$ cat src/rtl/interrupt_controller.sv
// interrupt_controller
//   Prioritised, maskable interrupt controller for the MiniSRC processor.
//   Rising edges on irq_in are latched as pending bits. The lowest-index
//   pending and unmasked line wins. A request is raised to the control unit
//   with a frozen id/vector. On acknowledge the line moves to in-service until
//   end-of-interrupt. There is no nesting.
//
//   Optional build macro:
//     IRQ_SYNC_EN  adds a two-flop synchroniser on every irq_in line ahead of
//                  edge detection. This adds 2 cycles of irq_in->pending
//                  latency. When undefined, irq_in must be synchronous to
//                  Clock.
//
//   Ports:
//     Clock       system clock, posedge
//     Reset       synchronous, active-high
//     irq_in      raw interrupt lines, rising-edge triggered
//     mask_we     mask register write enable
//     mask_wdata  new mask (1 = enabled)
//     ien         global interrupt enable
//     int_ack     control unit accepts the current request (pulse)
//     eoi         end of interrupt (pulse)
//     int_req     request to the control unit
//     int_id      id of the requested / in-service line
//     int_vector  VECTOR_BASE + int_id*VECTOR_STRIDE
//     pending     latched pending bits
//     mask        current mask register
//     in_service  an interrupt is being serviced
module interrupt_controller #(
  parameter int unsigned NUM_IRQ       = 8,
  parameter logic [31:0] VECTOR_BASE   = 32'h0000_0100,
  parameter int unsigned VECTOR_STRIDE = 4
) (
  input  logic               Clock,
  input  logic               Reset,
  input  logic [NUM_IRQ-1:0] irq_in,
  input  logic               mask_we,
  input  logic [NUM_IRQ-1:0] mask_wdata,
  input  logic               ien,
  input  logic               int_ack,
  input  logic               eoi,
  output logic               int_req,
  output logic [3:0]         int_id,
  output logic [31:0]        int_vector,
  output logic [NUM_IRQ-1:0] pending,
  output logic [NUM_IRQ-1:0] mask,
  output logic               in_service
);

  typedef enum logic [1:0] {ST_IDLE, ST_REQ, ST_SERVICE} state_t;

  state_t             state_q, state_d;
  logic [NUM_IRQ-1:0] pending_q, pending_d;
  logic [NUM_IRQ-1:0] mask_q, mask_d;
  logic [NUM_IRQ-1:0] irq_prev_q, irq_prev_d;
  logic [3:0]         id_q, id_d;
  logic [31:0]        vector_q, vector_d;

  logic [NUM_IRQ-1:0] irq_s;
  logic [NUM_IRQ-1:0] irq_rise;
  logic [NUM_IRQ-1:0] eligible;
  logic               win_found;
  logic [3:0]         win_id;
  logic [31:0]        win_vector;

`ifdef IRQ_SYNC_EN
  logic [NUM_IRQ-1:0] sync1_q, sync1_d;
  logic [NUM_IRQ-1:0] sync2_q, sync2_d;

  always_comb begin
    sync1_d = irq_in;
    sync2_d = sync1_q;
  end

  always_ff @(posedge Clock) begin
    if (Reset) begin
      sync1_q <= '0;
      sync2_q <= '0;
    end else begin
      sync1_q <= sync1_d;
      sync2_q <= sync2_d;
    end
  end

  assign irq_s = sync2_q;
`else
  assign irq_s = irq_in;
`endif

  assign irq_rise = irq_s & ~irq_prev_q;
  assign eligible = pending_q & mask_q;

  // Lowest index wins.
  always_comb begin
    win_found = 1'b0;
    win_id    = '0;
    for (int unsigned i = 0; i < NUM_IRQ; i++) begin
      if (eligible[i] && !win_found) begin
        win_found = 1'b1;
        win_id    = 4'(i);
      end
    end
    win_vector = VECTOR_BASE + 32'(win_id) * 32'(VECTOR_STRIDE);
  end

  always_comb begin
    state_d    = state_q;
    pending_d  = pending_q | irq_rise;
    mask_d     = mask_we ? mask_wdata : mask_q;
    irq_prev_d = irq_s;
    id_d       = id_q;
    vector_d   = vector_q;

    unique case (state_q)
      ST_IDLE: begin
        if (ien && win_found) begin
          state_d  = ST_REQ;
          id_d     = win_id;
          vector_d = win_vector;
        end
      end
      ST_REQ: begin
        if (int_ack) begin
          // An edge arriving on the acknowledged line in the same cycle re-pends it.
          for (int unsigned i = 0; i < NUM_IRQ; i++) begin
            if (4'(i) == id_q) pending_d[i] = irq_rise[i];
          end
          state_d = ST_SERVICE;
        end else if (!ien) begin
          state_d = ST_IDLE;
        end
      end
      ST_SERVICE: begin
        if (eoi) state_d = ST_IDLE;
      end
      default: state_d = ST_IDLE;
    endcase
  end

  always_ff @(posedge Clock) begin
    if (Reset) begin
      state_q    <= ST_IDLE;
      pending_q  <= '0;
      mask_q     <= '0;
      irq_prev_q <= '0;
      id_q       <= '0;
      vector_q   <= VECTOR_BASE;
    end else begin
      state_q    <= state_d;
      pending_q  <= pending_d;
      mask_q     <= mask_d;
      irq_prev_q <= irq_prev_d;
      id_q       <= id_d;
      vector_q   <= vector_d;
    end
  end

  assign int_req    = (state_q == ST_REQ);
  assign in_service = (state_q == ST_SERVICE);
  assign int_id     = id_q;
  assign int_vector = vector_q;
  assign pending    = pending_q;
  assign mask       = mask_q;

endmodule

$ cat config.mk
export PLATFORM = ihp-sg13g2
export DESIGN_NAME = interrupt_controller
export DESIGN_NICKNAME = d
export VERILOG_FILES = /design/src/rtl/interrupt_controller.sv
export SDC_FILE = /design/constraint.sdc
export NUM_CORES = 1
export LEC_CHECK = 0
export BUFFER_PORTS_ARGS = -buffer_cell sg13g2_buf_2
export CORE_MARGIN = 22
export CORE_UTILIZATION = 47
export CTS_CLUSTER_SIZE = 8
export DETAILED_ROUTE_END_ITERATION = 8
export GPL_TIMING_DRIVEN = 0
export MAX_ROUTING_LAYER = Metal4
export PLACE_DENSITY = 0.81
export SLEW_MARGIN = 10
export SYNTH_ARGS = -nofsm -noshare
export SYNTH_HDL_FRONTEND = slang
export SYNTH_SLANG_ARGS = --single-unit
export TNS_END_PERCENT = 30
$ cat constraint.sdc
create_clock -name Clock -period 1 [get_ports Clock]
set_input_delay 0.15 -clock Clock [delete_from_list [all_inputs] [get_ports Clock]]
set_output_delay 0.15 -clock Clock [all_outputs]
set_load 0.05 [all_outputs]
==> key figures, run 1 <==
Timing
  • Slew Limit Fails: 0
  • Worst-Margin Slew: 0.174 ns
  • Worst rel slew slack: 93.0%
  • WHS: 0.0829 ns
  • Setup TNS: 0 ns
  • Period minus WS final: 0.944 ns
  • Final hold violation count: 0
  • Fmax: 1.06 GHz
  • Worst clock skew: 0.00437 ns
  • Final Cycle Share: 94.4%
  • Setup Viol. Count Final: 0
  • Final setup margin: 0.0557 ns
  • RSZ-0062 raised after global routing: no
  • Max-fanout violation count: 0

Global route
  • Largest net degree at the start of global routing: 9
  • Vias in the first global route: 1249
  • First-pass GRT wire length: 8390 µm
  • Global Route Usage Sum: 8.06%
  • Total global routing overflow: 0
  • Initial antenna violation count: 0

Detailed routing
  • Vias/cell: 4.31
  • Routed WL: 5580 µm
  • Routed Antenna Nets: 0
  • DR WL/cell: 19.9 µm
  • First-pass DRT Iterations: 4
  • DRC violations left: 0
  • DR vias: 1211
  • DRT iter0 DRCs: 43

Setup path
  • CP endpoint kind: output pin
  • Crit path buf inv count: 1
  • CP startpoint kind: flip-flop
  • Critical-path cell list: nor2b_2 > buf_2
  • Worst reg2reg endpoint: int_id[0]$_SDFFE_PP0P_
  • Crit-path max FO: 5
  • Critical Path Slowest Stage Cell: dfrbpq_1
  • Worst r2r path cells: 4
  • Crit path largest cell delay: 0.21 ns
  • Critical path depth: 2
  • Critical Path AT: 0.79 ns
  • Crit Reg-Reg Startpoint: pending[2]$_SDFF_PP0_
  • Req. time, crit path: 0.85 ns
  • WS Path Type: reg -> out
  • R2R setup slack: 0.13 ns
  • CP top delay family: flip-flops

Clocking
  • H-tree depth: 3
  • Number of CTS-inserted buffers: 9
  • Clock Path Buffers: 2
  • CTS Sinks: 29
  • CTS tree: built
  • Worst-path clk slew: 0.04 ns
  • Root Buffer: buf_4
  • Postcts setup bufs: 0
  • Post-CTS Resized: 0
  • Skew-Pair Late Insertion Delay: 0.22 ns
  • Hold_buf cts: 0

Synthesis
  • Seq cells post-synth: 29
  • Post-synthesis sequential area ratio: 55.0%
  • Cell taking the most area after synthesis: dfrbpq_1
  • Cells after Synth: 164
  • Post-Syn Area: 0.00259 mm²
  • Main area contributors after synthesis: dfrbpq_1 (55%), buf_1 (10%), a21oi_1 (6.7%)
  • Synth Area per Inst: 15.8 µm²
  • Synth cell types: 21
  • Number of synthesis warnings: 1
  • Yosys top cell area share: 55.0%

Floorplanning
  • Die X: 118 µm
  • Die Ht: 118 µm
  • Die ar.: 0.0140 mm²
  • # Taps: 0
  • Core Box Area: 0.00531 mm²
  • Number of cell rows: 19
  • Ports: 76
  • Starting density of the core: 48.7%

Placement
  • Routability cong.: 0.664
  • Pre-CTS setup slack: 0.0809 ns
  • Port Buffers: 44
  • Final HPWL from detailed placement: 4860 µm
  • Placed instance area: 0.00343 mm²

Flow run
  • MaxCap Viol Count: 0

Pwr
  • VDD IR max: 11.0 mV
  • Power Total: 2740 µW
  • Lkg Pwr: 0.125 µW
  • Pwr per Cell Area: 766 mW/mm²

Cells and area
  • Area delta synth->final: 38.2%
  • Nets: 302
  • Post-layout instance area: 0.00357 mm²
  • Ant diodes: 0
  • Filler cell count: 281
  • Share of cells above drive strength 1: 21.0%

Hold path
  • Hold EP: irq_prev_q[2]$_SDFF_PP0_
  • Worst Hold Class: in -> reg
  • Worst hold path depth: 2
  • Startpoint of the worst hold path: Reset

Run status
  • Run status: complete, no violations
==> cell families after synthesis <==
group	count (synthesis)	synth area share (%)
AO/OA/AOI/OAI	36	13.4
buffers and inverters	42	11.4
flip-flops	29	55.0
other	2	0.561
AND/OR/NAND/NOR	55	19.7
==> stage by stage <==
| step | util, % | std cells |
|---|---|---|
| after floorplan | - | 221 |
| after global placement | 64.0 | 265 |
| after detailed placement | 64.6 | 269 |
| after CTS | 67.3 | 281 |
| after global routing | 67.3 | 281 |
| final | 67.3 | 281 |
==> layout by cell type (no fill, tap or decap), types with 9 or more instances in the layout <==
master / n
buf_2: 44
nand2_1: 12
nand2b_1: 16
tielo: 29
dfrbpq_1: 29
o21ai_1: 10
buf_4: 9
nor2b_1: 10
a21oi_1: 19
buf_1: 41
tiehi: 30
==> worst max path at each step <==
stage,start,slack (ns),endpoint
6_report,state_q[0]$_SDFFE_PP0P_,0.06,int_req
5_1_grt,state_q[0]$_SDFFE_PP0P_,0.003,int_req
4_1_cts,state_q[0]$_SDFFE_PP0P_,0.04,int_req
3_5_place_dp,Reset,0.08,mask[5]$_SDFFE_PP0P_
3_3_place_gp,pending[2]$_SDFF_PP0_,0.16,int_id[0]$_SDFFE_PP0P_
2_1_floorplan,mask[3]$_SDFFE_PP0P_,0.07,int_id[0]$_SDFFE_PP0P_
==> area by class of cell <==
class                      instances  area (µm²)  area share (%)
inverter                           5        27.2           0.761
buffer                            37         269            7.51
timing repair buffer              48         428            12.0
sequential                        29        1420            39.7
tie                               59         428            12.0
multi-input combinational         91         855            23.9
clock buffer                       9         131            3.65
clock inverter                     3        16.3           0.457
==> power by group <==
part	switching (µW)	internal (µW)	total, µW
sequential	35.9	1650	1680
clock	267	337	604
combinational	325	128	454
total	628	2110	2740
==> cells in the mapped netlist <==
master,n
tielo,1
nand3_1,6
nor2_1,1
tiehi,1
nand4_1,2
nand2b_1,16
and3_1,1
nor2b_2,1
buf_1,37
nand3b_1,1
dfrbpq_1,29
a21oi_1,19
nor2b_1,10
nand2_2,3
a221oi_1,2
nand2_1,12
a22oi_1,5
nand2b_2,1
inv_1,5
o21ai_1,10
nor3_2,1
==> sequential cells by signal, indices dropped and copies added (netlist names) <==
name / flops
pending: 8
mask: 8
int_id: 3
irq_prev_q: 8
state_q: 2
==> layer usage <==
layer	part of all wire (%)	wire length, µm	global-route usage, %
Metal5	0	0	-
Metal4	0.65	36	0
Metal3	39	2160	8.15
Metal2	61	3380	16.0
Note: power is estimated with default switching activity, not from simulation.
==> run 2: changes to the inputs <==
CELL_PAD_IN_SITES_DETAIL_PLACEMENT = 1   (was default)
CELL_PAD_IN_SITES_GLOBAL_PLACEMENT = 1   (was default)
CORE_MARGIN = 30   (was 22)
CORE_UTILIZATION = 35   (was 47)
PLACE_DENSITY = default   (was 0.81)
PLACE_DENSITY_LB_ADDON = 0.1   (was default)
==> key figures, run 2 (synthesized netlist as in run 1, its figures left out) <==
Run status
  • Run status: complete, no violations (unchanged)

Timing
  • Slew Limit Fails: 0 (unchanged)
  • Final hold violation count: 0 (unchanged)
  • Max-fanout violation count: 0 (unchanged)
  • Fmax: 1.07 GHz (was 1.06 GHz)
  • Worst clock skew: 0.0105 ns (was 0.00437 ns)
  • Worst rel slew slack: 92.6% (was 93.0%)
  • Worst-Margin Slew: 0.185 ns (was 0.174 ns)
  • Period minus WS final: 0.930 ns (was 0.944 ns)
  • Final Cycle Share: 93.0% (was 94.4%)
  • Setup Viol. Count Final: 0 (unchanged)
  • RSZ-0062 raised after global routing: no (unchanged)
  • Setup TNS: 0 ns (unchanged)

Setup path
  • Req. time, crit path: 0.85 ns (about the same)
  • Worst r2r path cells: 4 (unchanged)
  • Crit Reg-Reg Startpoint: pending[3]$_SDFF_PP0_ (was pending[2]$_SDFF_PP0_)
  • Crit path largest cell delay: 0.21 ns (about the same)
  • Critical Path Slowest Stage Cell: dfrbpq_1 (unchanged)
  • CP endpoint kind: output pin (unchanged)
  • CP top delay family: flip-flops (unchanged)
  • Worst reg2reg endpoint: int_id[0]$_SDFFE_PP0P_ (unchanged)
  • Critical Path AT: 0.78 ns (was 0.79 ns)
  • CP startpoint kind: flip-flop (unchanged)
  • Crit path from: state_q[0]$_SDFFE_PP0P_ (unchanged)
  • Crit path buf inv count: 1 (unchanged)
  • Critical-path cell list: nor2b_2 > buf_4 (was nor2b_2 > buf_2)
  • WS Path Type: reg -> out (unchanged)
  • Crit-path max FO: 5 (unchanged)
  • R2R setup slack: 0.10 ns (was 0.13 ns)

Floorplanning
  • Die X: 146 µm (was 118 µm)
  • Starting density of the core: 36.4% (was 48.7%)
  • Core Box Area: 0.00711 mm² (was 0.00531 mm²)
  • Die ar.: 0.0213 mm² (was 0.0140 mm²)
  • Number of cell rows: 22 (was 19)
  • # Taps: 0 (unchanged)
  • Ports: 76 (unchanged)
  • Die Ht: 146 µm (was 118 µm)

Placement
  • Placed instance area: 0.00343 mm² (unchanged)
  • Port Buffers: 44 (unchanged)
  • Final HPWL from detailed placement: 6090 µm (was 4860 µm)
  • Routability cong.: 0.710 (was 0.664)

Clocking
  • Number of CTS-inserted buffers: 9 (unchanged)
  • Clock Path Buffers: 2 (unchanged)
  • CTS tree: built (unchanged)
  • H-tree depth: 3 (unchanged)
  • Post-CTS Resized: 0 (unchanged)
  • CTS Sinks: 29 (unchanged)
  • Hold_buf cts: 0 (unchanged)
  • Worst-path clk slew: 0.04 ns (about the same)
  • Root Buffer: buf_4 (unchanged)
  • Skew-Pair Late Insertion Delay: 0.22 ns (about the same)
  • Postcts setup bufs: 0 (unchanged)

Detailed routing
  • First-pass DRT Iterations: 4 (unchanged)
  • DR WL/cell: 25.0 µm (was 19.9 µm)
  • Wl on Metal2: 3680 µm (was 3380 µm)
  • Routed Antenna Nets: 0 (unchanged)
  • WL Metal3: 3340 µm (was 2160 µm)
  • DR vias: 1224 (was 1211)
  • Vias/cell: 4.36 (was 4.31)
  • Routed WL: 7020 µm (was 5580 µm)
  • Routed length on Metal4: 0 µm (was 36 µm)
  • DRC violations left: 0 (unchanged)
  • Highest Signal Layer: Metal3 (was Metal4)
  • DRT iter0 DRCs: 60 (was 43)

Cells and area
  • Nets: 302 (unchanged)
  • Ant diodes: 0 (unchanged)
  • Post-layout instance area: 0.00358 mm² (was 0.00357 mm²)
  • Share of cells above drive strength 1: 21.0% (unchanged)
  • Commonest cells after routing, fill and taps aside: buf_2 (43), buf_1 (41), tiehi (30), tielo (29), dfrbpq_1 (29) (was buf_2 (44), buf_1 (41), tiehi (30), tielo (29), dfrbpq_1 (29))
  • Area delta synth->final: 38.5% (was 38.2%)
  • Most common cell after layout, fill and taps aside: buf_2 (unchanged)

Global route
  • Total global routing overflow: 0 (unchanged)
  • First-pass GRT wire length: 10200 µm (was 8390 µm)
  • Global Route Usage Sum: 6.41% (was 8.06%)
  • Largest net degree at the start of global routing: 9 (unchanged)
  • Vias in the first global route: 1394 (was 1249)
  • Initial antenna violation count: 0 (unchanged)

Hold path
  • Hold EP: pending[4]$_SDFF_PP0_ (was irq_prev_q[2]$_SDFF_PP0_)
  • Worst Hold Class: in -> reg (unchanged)
  • Worst hold path depth: 2 (unchanged)
  • Startpoint of the worst hold path: Reset (unchanged)

Flow run
  • MaxCap Viol Count: 0 (unchanged)

Pwr
  • Lkg Pwr: 0.203 µW (was 0.125 µW)
  • VDD IR max: 3.73 mV (was 11.0 mV)
  • Pwr per Cell Area: 777 mW/mm² (was 766 mW/mm²)
## run 2: changes by cell type in the layout (fill, tap and decap cells not counted)
cell   delta
buf_4     +1
buf_2     -1
## run 2: area by class of cell
class	count	area (µm²)
fill	546	3530
sequential	29	1420
multi-input combinational	91	855
timing repair buffer	48	434
tie	59	428
buffer	37	269
clock buffer	9	131
inverter	5	27.2
clock inverter	3	16.3
## run 2: worst register-to-register path, stage by stage, from the launching register on
cell	delay, ns
dfrbpq_1	0.21
a22oi_1	0.17
nand2_2	0.09
o21ai_1	0.17
a221oi_1	0.13
## run 2: metrics by stage
step           hold slack (ns)  cells  total power (µW)  worst slack (ns)  utilization, %
2_1_floorplan            0.240    221              2030            0.0743               -
3_3_place_gp             0.301    265              2150             0.112            47.8
3_5_place_dp             0.295    269              2160            0.0574            48.2
4_1_cts                 0.0587    281              2790            0.0358            50.3
5_1_grt                 0.0642    281              2890          0.000567            50.4
6_report                0.0657    281              2780            0.0696            50.4
## run 2: per-layer routing
metal   global-route usage, %  up-vias
Metal1                      -      714
Metal2                   10.7      510
Metal3                   8.02        0
Metal4                      0        0
Metal5                      -        -
## run 2: worst max path at each step
stage / to / slack, ns / cells past startpoint
after floorplan: int_id[0]$_SDFFE_PP0P_ / 0.07 / 4
final: int_req / 0.07 / 2
after global placement: int_id[0]$_SDFFE_PP0P_ / 0.11 / 4
after global routing: int_req / 0.0006 / 2
after detailed placement: mask[0]$_SDFFE_PP0P_ / 0.06 / 5
after CTS: int_req / 0.04 / 2
## run 2: where the power goes
group | switching, µW | total [µW] | internal [µW]
clock | 296 | 634 | 337
combinational | 334 | 463 | 129
sequential | 39.5 | 1680 | 1640
